File: src/rtl/fetch_sequencer.sv
// fetch_sequencer: fetch/decode/execute controller for the mrhankey 8-bit CPU.
// Owns pc and ir, fetches program bytes over a mem_rd/mem_valid handshake,
// strobes exec_en for one cycle per instruction, and stops on HALT (8'hFF)
// or on a fetch timeout.
// Optional feature: define SEQ_SINGLE_STEP_EN to add the step input and the
// PAUSE state (one instruction per rising edge of step).
module fetch_sequencer #(
  parameter int unsigned ADDR_W  = 6,
  parameter int unsigned TIMEOUT = 15,
  parameter int unsigned CNT_W   = 16
) (
  input  logic              clk,
  input  logic              clr,
  input  logic              run,
`ifdef SEQ_SINGLE_STEP_EN
  input  logic              step,
`endif
  output logic              mem_rd,
  output logic [ADDR_W-1:0] mem_addr,
  input  logic [7:0]        mem_rdata,
  input  logic              mem_valid,
  output logic [7:0]        ir,
  output logic [ADDR_W-1:0] pc,
  output logic              exec_en,
  output logic              halted,
  output logic              bus_err,
  output logic [CNT_W-1:0]  retired,
  output logic [2:0]        state
);

  localparam int unsigned TMR_W = 8;
  localparam logic [7:0]  OP_HALT = 8'hFF;

  localparam logic [2:0] S_IDLE   = 3'd0;
  localparam logic [2:0] S_FETCH  = 3'd1;
  localparam logic [2:0] S_DECODE = 3'd2;
  localparam logic [2:0] S_EXEC   = 3'd3;
  localparam logic [2:0] S_HALTED = 3'd4;
`ifdef SEQ_SINGLE_STEP_EN
  localparam logic [2:0] S_PAUSE  = 3'd5;
`endif

  logic [2:0]        r_state;
  logic [ADDR_W-1:0] r_pc;
  logic [7:0]        r_ir;
  logic [TMR_W-1:0]  r_timer;
  logic              r_bus_err;
  logic [CNT_W-1:0]  r_retired;
  logic              r_mem_rd;
  logic              r_exec_en;
  logic              r_halted;

  logic [2:0]        w_next_state;
  logic [TMR_W-1:0]  w_timer_inc;
  logic              w_timeout;
  logic              w_mem_rd_d;
  logic              w_exec_en_d;
  logic              w_halted_d;

`ifdef SEQ_SINGLE_STEP_EN
  logic              r_step_prev;
  logic              w_step_rise;

  assign w_step_rise = step & ~r_step_prev;

  // Previous step level, for rising-edge detection.
  always_ff @(posedge clk) begin
    if (clr) r_step_prev <= 1'b0;
    else     r_step_prev <= step;
  end
`endif

  // The timer counts FETCH cycles; the TIMEOUT-th cycle without data aborts.
  assign w_timer_inc = r_timer + TMR_W'(1);
  assign w_timeout   = (w_timer_inc >= TMR_W'(TIMEOUT));

  // State register; clr wins over everything.
  always_ff @(posedge clk) begin
    if (clr) begin
      r_state   <= S_IDLE;
      r_mem_rd  <= 1'b0;
      r_exec_en <= 1'b0;
      r_halted  <= 1'b0;
    end else begin
      r_state   <= w_next_state;
      r_mem_rd  <= w_mem_rd_d;
      r_exec_en <= w_exec_en_d;
      r_halted  <= w_halted_d;
    end
  end

  // Next-state logic; unused encodings fall back to IDLE.
  always_comb begin
    w_next_state = S_IDLE;
    case (r_state)
      S_IDLE:   w_next_state = run ? S_FETCH : S_IDLE;
      S_FETCH: begin
        if (mem_valid)      w_next_state = S_DECODE;
        else if (w_timeout) w_next_state = S_HALTED;
        else                w_next_state = S_FETCH;
      end
      S_DECODE: w_next_state = (r_ir == OP_HALT) ? S_HALTED : S_EXEC;
`ifdef SEQ_SINGLE_STEP_EN
      S_EXEC:   w_next_state = S_PAUSE;
      S_PAUSE: begin
        if (!run)             w_next_state = S_IDLE;
        else if (w_step_rise) w_next_state = S_FETCH;
        else                  w_next_state = S_PAUSE;
      end
`else
      S_EXEC:   w_next_state = run ? S_FETCH : S_IDLE;
`endif
      S_HALTED: w_next_state = S_HALTED;
      default:  w_next_state = S_IDLE;
    endcase
  end

  // Output decode from the next state so the flops line up with the state.
  always_comb begin
    w_mem_rd_d  = 1'b0;
    w_exec_en_d = 1'b0;
    w_halted_d  = 1'b0;
    case (w_next_state)
      S_FETCH:  w_mem_rd_d  = 1'b1;
      S_EXEC:   w_exec_en_d = 1'b1;
      S_HALTED: w_halted_d  = 1'b1;
      default:  ;
    endcase
  end

  // Datapath: pc/ir load on accepted fetch, wait timer, error flag, retire count.
  always_ff @(posedge clk) begin
    if (clr) begin
      r_pc      <= '0;
      r_ir      <= '0;
      r_timer   <= '0;
      r_bus_err <= 1'b0;
      r_retired <= '0;
    end else begin
      if (r_state == S_FETCH) begin
        if (mem_valid) begin
          r_ir    <= mem_rdata;
          r_pc    <= r_pc + ADDR_W'(1);
          r_timer <= '0;
        end else if (w_timeout) begin
          r_bus_err <= 1'b1;
          r_timer   <= '0;
        end else begin
          r_timer <= w_timer_inc;
        end
      end else begin
        r_timer <= '0;
      end
      if (r_state == S_EXEC) r_retired <= r_retired + CNT_W'(1);
    end
  end

  assign mem_rd   = r_mem_rd;
  assign mem_addr = r_pc;
  assign pc       = r_pc;
  assign ir       = r_ir;
  assign exec_en  = r_exec_en;
  assign halted   = r_halted;
  assign bus_err  = r_bus_err;
  assign retired  = r_retired;
  assign state    = r_state;

endmodule

File: config.mk
export PLATFORM = asap7
export DESIGN_NAME = fetch_sequencer
export DESIGN_NICKNAME = d
export VERILOG_FILES = /design/src/rtl/fetch_sequencer.sv
export SDC_FILE = /design/constraint.sdc
export NUM_CORES = 1
export LEC_CHECK = 0
export BUFFER_PORTS_ARGS = -buffer_cell BUFx2_ASAP7_75t_R
export CAP_MARGIN = 5
export CELL_PAD_IN_SITES_DETAIL_PLACEMENT = 0
export CELL_PAD_IN_SITES_GLOBAL_PLACEMENT = 2
export CORE_MARGIN = 1
export CORE_UTILIZATION = 34
export CORNER = BC
export DETAILED_ROUTE_END_ITERATION = 8
export GPL_ROUTABILITY_DRIVEN = 0
export PLACE_DENSITY = 0.81
export SETUP_SLACK_MARGIN = 40.0
export SYNTH_ARGS = -nofsm -noshare
export SYNTH_HDL_FRONTEND = slang
export SYNTH_SLANG_ARGS = --single-unit
File: constraint.sdc
# times in ps, capacitances in fF
create_clock -name clk -period 219 [get_ports clk]
set_input_delay 32.85 -clock clk [delete_from_list [all_inputs] [get_ports clk]]
set_output_delay 32.85 -clock clk [all_outputs]
set_load 1 [all_outputs]
# Yosys cells after proc, flatten, opt, wreduce, memory -nomap -nowiden
# Index checks and enable logic that the tools add are counted.
# classes
add_sub_neg,3
n_lt_le_gt_ge,1
n_reduce_logical,5
eq_ne,8
muxes,8
bitwise,2
# op_table
operator,n
$add A16 B1 Y16 const B,1
$pmux W3 S4,1
$eq A3 B2 Y1 const B,3
$mux W3,3
$add A8 B1 Y8 const B,1
$eq A8 B8 Y1 const B,1
$ge A8 B4 Y1 const B,1
$add A6 B1 Y6 const B,1
$eq A3 B1 Y1 const B,2
$eq A3 B3 Y1 const B,2
$mux W1,4
$reduce_or A4 Y1,1
$logic_not A3 Y1,1
$reduce_and A3 Y1,1
$not A1 Y1,2
$reduce_and A2 Y1,1
$reduce_or A2 Y1,1
# totals
wordCells,36
out_inout_bits,43
reg_bits,45
in_bits,12

# Logic depth before layout (Yosys ltp)
# Gate-level depths: netlist of the first run.
# logic_depth
word_depth,7
ltp_mapped,7
depth_no_buf,4

# Least setup slack after synthesis of the first run
# Ideal clock, no wire load.
# synth_timing
kind,register to register
startpoint,"register r_retired[1], in the netlist retired[1]"
endpoint,"register r_retired[11], in the netlist retired[11]"
path_buffers,1
stages_incl_launch_ff,6
required_ps,203.9
path_slack_ps,44.8
setup_ps,15.1
t_arrival_ps,159.1
period_less_slack_ps,174.2
path_cell_list,DFFHQNx1 -> OR3x1 -> OR4x1 -> BUFx6f -> OR5x1 -> AOI21x1
# synth_between
elab_chain_cells,1
# synth_lines
item,line_no,source
from (decl),48,logic [CNT_W-1:0] r_retired;
from (signal assigned),154,if (r_state == S_EXEC) r_retired <= r_retired + CNT_W'(1);
$add A16 B1 Y16,154,
# No other way between the ends.
# A chain may end at the register's enable or synchronous reset.

# Worst setup path in the final report of the first run
# layout_timing
startpoint,"register r_retired[3], in the netlist retired[3]"
endpoint,"register r_retired[11], in the netlist retired[11]"
# The elaborated chain is that of the path after synthesis.

==> results of run 1 <==
## power breakdown
part	switching [mW]	total [mW]	internal [mW]	leakage, nW
sequential	0.00878	0.322	0.314	7.41
combinational	0.0295	0.0623	0.0328	14.9
clock	0.100	0.171	0.0705	0.538
## area by class of cell
cell class                      count  area [um^2]  area share (%)
Multi-Input combinational cell    126         13.6            37.5
Clock inverter                      1       0.0729           0.201
Timing Repair Buffer               65         4.99            13.7
Tap cell                           68         1.98            5.47
Sequential cell                    44         12.9            35.6
Clock buffer                        7        0.671            1.85
Inverter                           42         1.87            5.14
Tie cell                            4        0.175           0.482
## worst max-delay path by stage
| stage | to | from |
|---|---|---|
| 5_1_grt | retired[11]$_SDFFE_PP0P_ | retired[3]$_SDFFE_PP0P_ |
| 3_5_place_dp | retired[11]$_SDFFE_PP0P_ | state[1]$_SDFF_PP0_ |
| 6_report | retired[11]$_SDFFE_PP0P_ | retired[3]$_SDFFE_PP0P_ |
| 4_1_cts | retired[11]$_SDFFE_PP0P_ | retired[1]$_SDFFE_PP0P_ |
| 2_1_floorplan | retired[11]$_SDFFE_PP0P_ | retired[1]$_SDFFE_PP0P_ |
| 3_3_place_gp | retired[11]$_SDFFE_PP0P_ | state[1]$_SDFF_PP0_ |
## worst reg2reg max path, stage by stage, from the launching register on
cell and delay, ps:
DFFHQNx1 52, OR3x1 27, OR4x2 38, OR5x1 39, AOI21x1 10
## metal layers
| layer | up-vias | part of all wire, % |
|---|---|---|
| M2 | 1042 | 40 |
| M3 | 107 | 44 |
| M6 | 0 | 0 |
| M1 | 869 | - |
| M5 | 0 | 4.5 |
| M4 | 25 | 11 |
| M7 | - | 0 |
## flip-flops by register name, summed over array words and instances (netlist names)
| name | cells |
|---|---|
| ir | 8 |
| mem_rd | 1 |
| state | 3 |
| bus_err | 1 |
| r_timer | 8 |
| exec_en | 1 |
| mem_addr | 6 |
| retired | 16 |
## metrics by stage
stage	std cells	setup WS [ps]	area (um^2)	hold slack [ps]
finish	357	44.2	36.3	9.62
global placement	341	28.1	34.6	37.8
CTS	350	39.5	35.5	8.52
floorplan	233	44.8	29.9	35.3
global route	357	40.2	36.3	6.45
detailed placement	341	27.3	34.6	37.5
## Yosys cell counts (all sizes together)
cell type	instances	area, um^2
AND3	14	1.24
OR4	8	0.846
NAND2	13	1.14
XNOR2	5	0.802
OR2	5	0.437
DFFHQN	44	12.8
AO21	10	0.875
AND2	9	0.787
AOI211	1	0.175
AND4	4	0.408
NOR2	5	0.437
OA211	9	1.05
BUF	18	1.59
OR3	10	0.919
OA21	4	0.408
XOR2	2	0.321
AOI21	4	0.467
AO31	3	0.700
AND5	2	0.233
TIELO	1	0.0437
OA31	1	0.219
OAI21	8	0.933
INV	42	1.85
OR5	5	0.583
NOR3	3	0.481
## timing repair
item | 4_1_cts | 5_1_grt
resized for setup | 4 | 10
setup endpoints to repair | 8 | 17
pin swaps | 0 | 2
hold buffers | 0 | 0
setup buffers | 1 | 6
gates cloned | 0 | 1
## cells by family (layout without fill, tap and decap cells)
family          count (synthesis)  after routing
compound gates                 40             40
other cells                     1              4
simple gates                   78             79
buf+inv                        60            115
flops                          44             44
xor+xnor                        7              7
==> impl_metrics.env, run 1 <==
export IMPL_syn_avg_cell_area_um2=0.129
export IMPL_ys_ff_latch=44
export IMPL_r2r_start="retired[3]$_SDFFE_PP0P_"
export IMPL_cts_tree="built"
export IMPL_crit_arrival_ps=207
export IMPL_core_area_um2=85.3
export IMPL_yosysUniqueCellTypes=31
export IMPL_synth_compound_area_share_pct=16.2
export IMPL_final_nets=300
export IMPL_dr_wl_m4_um=63
export IMPL_finalClockSkew_ps=4.09
export IMPL_slew_headroom_pct=83.9
export IMPL_m4_usage_pct=2.78
export IMPL_yosysSeqAreaShare_pct=43.1
export IMPL_rsz0062_at_grt="no"
export IMPL_final_common_cell="BUFx2"
export IMPL_min_from="mem_rdata[4]"
export IMPL_die_area_um2=129
export IMPL_clockBufferDepth=2
export IMPL_gr_usage_m2_pct=11.3
export IMPL_wl_per_cell_um=1.55
export IMPL_area_delta_synth_final_pct=21.8
export IMPL_final_hold_viol_count=0
export IMPL_cp_depth=4
export IMPL_fmax_mhz=5720
export IMPL_critPathMaxStageDelay_ps=52
export IMPL_start_util_pct=34.9
export IMPL_path_cells="OR3x1 -> OR4x2 -> OR5x1 -> AOI21x1"
export IMPL_grt_pass1_wl_um=871
export IMPL_power_density_nw_per_um2=15300
export IMPL_clock_root_buffer="BUFx2"
export IMPL_utilization_pct=42.5
export IMPL_min_path_type="in -> reg"
export IMPL_nFillCells=471
export IMPL_peakVddDrop_mv=3.15
export IMPL_total_power_uw=555
export IMPL_fin_crit_sh_pct=79.8
export IMPL_port_buffers=54
export IMPL_grt_max_degree=30
export IMPL_grt_ovfl_total=0
export IMPL_pin_count=55
export IMPL_cts_sinks=44
export IMPL_vias=2043
export IMPL_grt_pass1_vias=1933
export IMPL_drt_vias_per_instance=5.72
export IMPL_die_width_um=11.4
export IMPL_grt_m3_usage_pct=9.87
export IMPL_layout_common_cells="BUFx2, INVx1, DFFHQNx1"
export IMPL_m2_length_um=221
export IMPL_path_buf_inv=0
export IMPL_wl_m3_um=242
export IMPL_synth_comb_area_leader="simple AND/OR/NAND/NOR gates"
export IMPL_rrSetupSlack_ps=44
export IMPL_drtIter0Drc=33
export IMPL_grt_total_usage_pct=5.31
export IMPL_period_needed_ps=175
export IMPL_syn_inst=230
export IMPL_n_antenna_cell=0
export IMPL_crit_path_max_fanout=5
export IMPL_worstMarginPinSlew_ps=51.5
export IMPL_drive_gt1_share_pct=43.6
export IMPL_whs_path_depth=2
export IMPL_setup_viol=0
export IMPL_h_tree_depth=2
export IMPL_crit_family="simple AND/OR/NAND/NOR gates"
export IMPL_synth_area_um2=29.8
export IMPL_yosys_area_share_adder_pct=0
export IMPL_synth_simple_area_share_pct=25.2
export IMPL_leakage_nw=22.8
export IMPL_hpwl_um=408
export IMPL_clk_pin_slew_ps=30
export IMPL_crit_type="reg -> reg"
export IMPL_die_h_um=11.4
export IMPL_startpoint_type="register"
export IMPL_reg2reg_depth=4
export IMPL_fin_setup_tns_ps=0
export IMPL_slowest_stage="DFFHQNx1"
export IMPL_drt_pass1_iterations=4
export IMPL_status="complete, no violations"
export IMPL_end_kind="register"
export IMPL_clk_latency_ps=41
export IMPL_crit_required_ps=251
export IMPL_core_rowCount=34
export IMPL_drc_errors=0
export IMPL_yosys_warnings=1
export IMPL_cap_violations=0
export IMPL_hold_end="ir[4]$_SDFFE_PP0P_"
export IMPL_cts_buffers=5
export IMPL_wl_um=553
export IMPL_gr_max_usage_layer="M2"
export IMPL_ant_nets=0
export IMPL_synth_xor_area_share_pct=3.77
export IMPL_regToRegEndpoint="retired[11]$_SDFFE_PP0P_"
export IMPL_drv_slew=0
Power figures use the tool's default switching activity.
==> inputs of run 2 (changes only) <==
--- a/config.mk
+++ b/config.mk
@@ -10,11 +10,11 @@
 export CELL_PAD_IN_SITES_DETAIL_PLACEMENT = 0
 export CELL_PAD_IN_SITES_GLOBAL_PLACEMENT = 2
 export CORE_MARGIN = 1
-export CORE_UTILIZATION = 34
+export CORE_UTILIZATION = 31
 export CORNER = BC
 export DETAILED_ROUTE_END_ITERATION = 8
 export GPL_ROUTABILITY_DRIVEN = 0
-export PLACE_DENSITY = 0.81
+export PLACE_DENSITY = 0.78
 export SETUP_SLACK_MARGIN = 40.0
 export SYNTH_ARGS = -nofsm -noshare
 export SYNTH_HDL_FRONTEND = slang
==> constraint.sdc (replaced) <==
# times in ps, capacitances in fF
create_clock -name clk -period 160 [get_ports clk]
set_input_delay 24 -clock clk [delete_from_list [all_inputs] [get_ports clk]]
set_output_delay 24 -clock clk [all_outputs]
set_load 1 [all_outputs]
==> impl_metrics.env, run 2 (synthesis results as in run 1) <==
export IMPL_wl_um=645
export IMPL_fin_crit_sh_pct=105
export IMPL_period_needed_ps=169
export IMPL_drive_gt1_share_pct=60.7
export IMPL_fmax_mhz=5930
export IMPL_wl_per_cell_um=1.45
export IMPL_power_density_nw_per_um2=16300
export IMPL_die_width_um=11.8
export IMPL_total_power_uw=746
export IMPL_clockBufferDepth=2
export IMPL_final_nets=387
export IMPL_pin_count=55
export IMPL_status="finished with violations"
export IMPL_leakage_nw=37.6
export IMPL_finalClockSkew_ps=4.26
export IMPL_port_buffers=54
export IMPL_utilization_pct=49.8
export IMPL_final_hold_viol_count=0
export IMPL_largest_register_ffs=16
export IMPL_crit_path_max_fanout=5
export IMPL_ant_nets=0
export IMPL_min_path_type="in -> reg"
export IMPL_cap_violations=0
export IMPL_layout_common_cells="BUFx3, DFFHQNx1, INVx1, BUFx2, BUFx6f"
export IMPL_cts_buffers=5
export IMPL_violations="setup timing"
export IMPL_multi_input_area_um2=13.9
export IMPL_slowest_stage="DFFHQNx2"
export IMPL_grt_total_usage_pct=5.78
export IMPL_wl_m3_um=303
export IMPL_die_area_um2=139
export IMPL_grt_pass1_wl_um=1030
export IMPL_vias=2431
export IMPL_grt_pass1_vias=2317
export IMPL_drv_slew=0
export IMPL_final_common_cell="BUFx3"
export IMPL_area_delta_synth_final_pct=53.6
export IMPL_die_h_um=11.8
export IMPL_grt_max_degree=30
export IMPL_drt_pass1_iterations=3
export IMPL_setup_ws_ps=-8.57
export IMPL_clock_root_buffer="BUFx2"
export IMPL_peakVddDrop_mv=5.35
export IMPL_h_tree_depth=2
export IMPL_m2_length_um=257
export IMPL_clk_latency_ps=40
export IMPL_crit_arrival_ps=201
export IMPL_dr_wl_m4_um=60
export IMPL_nFillCells=531
export IMPL_drt_vias_per_instance=5.48
export IMPL_critPathMaxStageDelay_ps=47
export IMPL_n_antenna_cell=0
export IMPL_end_kind="register"
export IMPL_slew_headroom_pct=84.0
export IMPL_core_rowCount=35
export IMPL_core_area_um2=91.9
export IMPL_startpoint_type="register"
export IMPL_fin_hold_ws_ps=2.13
export IMPL_path_cells="BUFx6f -> NOR3x1 -> AND4x1 -> BUFx6f -> AND4x1 -> OA21x2"
export IMPL_clk_pin_slew_ps=28
export IMPL_place_area_um2=37.2
export IMPL_reg2reg_depth=6
export IMPL_worstMarginPinSlew_ps=51.1
export IMPL_start_util_pct=32.4
export IMPL_cts_sinks=44
export IMPL_final_area_um2=45.7
export IMPL_grt_ovfl_total=0
export IMPL_drtIter0Drc=68
export IMPL_hpwl_um=440
export IMPL_cts_tree="built"
export IMPL_dp_slack_ps=-13.1
export IMPL_crit_required_ps=192
export IMPL_whs_path_depth=2
export IMPL_seq_area_um2=12.9
export IMPL_crit_type="reg -> reg"
export IMPL_drc_errors=0
export IMPL_setup_viol=20
export IMPL_rsz0062_at_grt="yes"
[run 2: changes by cell type in the layout (fill, tap and decap cells not counted), moves of 2 or more]
cell      before  now
INVx1         40   25
BUFx6f         1   18
INVx2          2   13
BUFx2         60   25
DFFHQNx2       5    3
INVx3          1    4
BUFx3          9  116
NAND2x1       13   11
NAND2x2        0    2
DFFHQNx1      39   41
[run 2: final cells by class]
| class | instances | share of cell area [%] |
|---|---|---|
| tap | 70 | 4.46 |
| tie | 4 | 0.383 |
| clock buffer | 6 | 0.957 |
| sequential | 44 | 28.2 |
| inverter | 42 | 4.69 |
| timing repair buffer | 153 | 31.0 |
| multi-input combinational | 125 | 30.4 |
[run 2: worst max-delay path, delay by kind of cell (launching register included)]
family | cells | cell delay [ps]
buf+inv | 2 | 33
simple gates | 3 | 62
compound gates | 1 | 18
flops | 1 | 47
[run 2: path summary, 6_finish.rpt]
path                                start                  endpoint  slack (ps)
setup reg to reg  retired[1]$_SDFFE_PP0P_  retired[14]$_SDFFE_PP0P_          -9
hold / removal               mem_rdata[3]        ir[3]$_SDFFE_PP0P_           2
setup / recovery  retired[1]$_SDFFE_PP0P_  retired[14]$_SDFFE_PP0P_          -9
hold reg to reg      bus_err$_SDFFE_PP0P_      bus_err$_SDFFE_PP0P_          48
[run 2: metal layers]
layer	vias up	share of wire, %	global-route usage (%)
M7	-	0	0
M6	0	0	0
M5	0	3.7	1.96
M4	29	9.3	2.59
M3	99	47	11.2
M2	1265	40	12.6
M1	1038	-	-
[run 2: stage by stage]
step,setup TNS [ps],std cells
after floorplan,-44.5,233
after global placement,-163,370
after detailed placement,-181,370
after CTS,-81.2,422
after global routing,-208,444
final,-65.7,444
[run 2: power by group]
part           internal (mW)  total, mW  leakage [nW]  switching (mW)
clock                 0.0506      0.175         0.261           0.125
combinational         0.0797      0.131          30.0          0.0516
sequential             0.429      0.439          7.32          0.0105
total                  0.559      0.746          37.6           0.187
[run 2: repair_timing]
item / 4_1_cts / 5_1_grt
gates resized for setup: 86 / 4
hold buffers: 0 / 7
endpoints found under the setup margin: 83 / 83
setup buffers: 44 / 15
pin swaps: 28 / 11
cloned: 2 / 0
endpoints found under the hold margin: 0 / 7
==> inputs of run 3 (changes only) <==
--- a/config.mk
+++ b/config.mk
@@ -5,6 +5,7 @@
 export SDC_FILE = /design/constraint.sdc
 export NUM_CORES = 1
 export LEC_CHECK = 0
+export ABC_AREA = 1
 export BUFFER_PORTS_ARGS = -buffer_cell BUFx2_ASAP7_75t_R
 export CAP_MARGIN = 5
 export CELL_PAD_IN_SITES_DETAIL_PLACEMENT = 0
==> impl_metrics.env, run 3 <==
export IMPL_status="finished with violations"
export IMPL_violations="setup timing"
export IMPL_layout_common_cells="BUFx3, DFFHQNx1, INVx1"
export IMPL_slew_headroom_pct=86.9
export IMPL_synth_ff_type="DFFHQNx1"
export IMPL_path_common_cell="NOR2x2"
export IMPL_crit_required_ps=194
export IMPL_clock_root_buffer="BUFx2"
export IMPL_final_hold_viol_count=0
export IMPL_largest_register_ffs=16
export IMPL_power_density_nw_per_um2=16600
export IMPL_yosysUniqueCellTypes=34
export IMPL_ys_ff_latch=44
export IMPL_fin_crit_sh_pct=107
export IMPL_die_area_um2=148
export IMPL_cap_violations=0
export IMPL_startpoint_type="register"
export IMPL_finalClockSkew_ps=4.66
export IMPL_grt_ovfl_total=0
export IMPL_wl_um=665
export IMPL_synthArstFlopShare_pct=0
export IMPL_ant_nets=0
export IMPL_syn_inst=253
export IMPL_grt_max_degree=16
export IMPL_final_nets=409
export IMPL_worstMarginPinSlew_ps=41.8
export IMPL_grt_pass1_vias=2410
export IMPL_synth_top_area_share_pct=39.9
export IMPL_setup_viol=37
export IMPL_start_util_pct=31.7
export IMPL_seq_area_um2=12.9
export IMPL_drt_vias_per_instance=5.30
export IMPL_n_antenna_cell=0
export IMPL_die_h_um=12.2
export IMPL_yosys_warnings=1
export IMPL_total_power_uw=814
export IMPL_cts_sinks=44
export IMPL_core_area_um2=101
export IMPL_peakVddDrop_mv=4.74
export IMPL_drive_gt1_share_pct=59.3
export IMPL_area_delta_synth_final_pct=52.7
export IMPL_period_needed_ps=171
export IMPL_core_rowCount=37
export IMPL_grt_total_usage_pct=5.49
export IMPL_h_tree_depth=2
export IMPL_pin_count=55
export IMPL_syn_avg_cell_area_um2=0.127
export IMPL_place_inst=411
export IMPL_min_path_type="in -> reg"
export IMPL_drc_errors=0
export IMPL_fin_setup_tns_ps=-183
export IMPL_final_common_cell="BUFx3"
export IMPL_cts_tree="built"
export IMPL_netlist_top_cell_by_area="DFFHQNx1"
export IMPL_final_cell_count_no_fill=472
export IMPL_crit_path_max_fanout=5
export IMPL_wl_per_cell_um=1.41
export IMPL_drtIter0Drc=45
export IMPL_path_cells="INVx6 -> OR3x2 -> NOR2x2 -> AND3x4 -> NAND2x2 -> AND2x4 -> NOR2x2"
export IMPL_clk_latency_ps=43
export IMPL_drt_pass1_iterations=3
export IMPL_leakage_nw=37.8
export IMPL_critPathMaxStageDelay_ps=57
export IMPL_clk_pin_slew_ps=34
export IMPL_synth_area_leaders="DFFHQNx1, OA21x2, NOR2x1"
export IMPL_dp_slack_ps=-9.25
export IMPL_die_width_um=12.2
export IMPL_crit_type="reg -> reg"
export IMPL_crit_arrival_ps=204
export IMPL_utilization_pct=48.4
export IMPL_yosysSeqAreaShare_pct=39.9
export IMPL_rsz0062_at_grt="yes"
export IMPL_port_buffers=54
export IMPL_grt_pass1_wl_um=1080
export IMPL_setup_ws_ps=-10.5
export IMPL_fmax_mhz=5870
export IMPL_drv_slew=0
export IMPL_nFillCells=531
export IMPL_clockBufferDepth=2
export IMPL_hpwl_um=479
export IMPL_end_kind="register"
export IMPL_yosys_top_cells_count="DFFHQNx1, INVx1, NOR2x1, OA21x2, NAND2x1"
export IMPL_vias=2501
export IMPL_multi_input_area_um2=16.5
export IMPL_cts_buffers=5
export IMPL_slowest_stage="DFFHQNx2"
export IMPL_synth_area_um2=32.1
-- run 3: what timing repair did --
action                                 4_1_cts  5_1_grt
resized for setup                           81       17
cloned                                       1        0
setup endpoints to repair                   83       83
hold buffers                                 8        0
pin swaps                                   12       21
setup buffers                               29       15
endpoints found under the hold margin        8        0
-- run 3: cells by family after synthesis --
family | share of synthesized area [%]
AOI/OAI and AO/OA | 17.9
DFF | 39.9
other | 0.136
buffers and inverters | 10.7
and+or+nand+nor | 30.4
xor gates and xnor gates | 0.998
-- run 3: per-layer routing --
metal,vias up,routed length (um),GRT usage [%]
M7,-,0,0
M6,0,0,0
M5,0,20,1.66
M4,26,57,2.33
M3,97,311,10.5
M2,1308,275,12.4
M1,1070,-,-
-- run 3: final cells by class --
type / instances / area share (%)
clock inverters: 3 / 0.564
flip-flops and latches: 44 / 26.2
repair buffers: 145 / 28.3
multi-input cells: 144 / 33.6
tie cells: 4 / 0.357
inverters: 53 / 5.88
well taps: 74 / 4.40
clock buffers: 5 / 0.743
-- run 3: worst max-delay path: cells and delay by family (launching register included) --
kind / cells / cell delay [ps]
flip-flops: 1 / 57
buffers and inverters: 1 / 7
AND/OR/NAND/NOR: 6 / 96
-- run 3: where the power goes --
part | internal, mW | leakage, nW | switching [mW]
Combinational | 0.0906 | 30.0 | 0.0694
Clock | 0.0583 | 0.429 | 0.155
Sequential | 0.431 | 7.31 | 0.00959
-- run 3: path summary, 6_finish.rpt --
path | startpoint | slack (ps) | cells past startpoint | endpoint
setup reg to reg | state[1]$_SDFF_PP0_ | -11 | 7 | mem_addr[4]$_SDFFE_PP0P_
setup / recovery | state[1]$_SDFF_PP0_ | -11 | 7 | mem_addr[4]$_SDFFE_PP0P_
hold / removal | mem_rdata[4] | 5 | 3 | ir[4]$_SDFFE_PP0P_
hold reg to reg | retired[9]$_SDFFE_PP0P_ | 46 | 1 | retired[9]$_SDFFE_PP0P_
-- run 3: metrics by stage --
step           hold slack, ps  area (um^2)
2_1_floorplan            29.6         32.4
3_3_place_gp             38.2         41.2
3_5_place_dp             38.6         41.2
4_1_cts                  4.05         46.9
5_1_grt                  2.26         49.1
6_report                 4.78         49.1
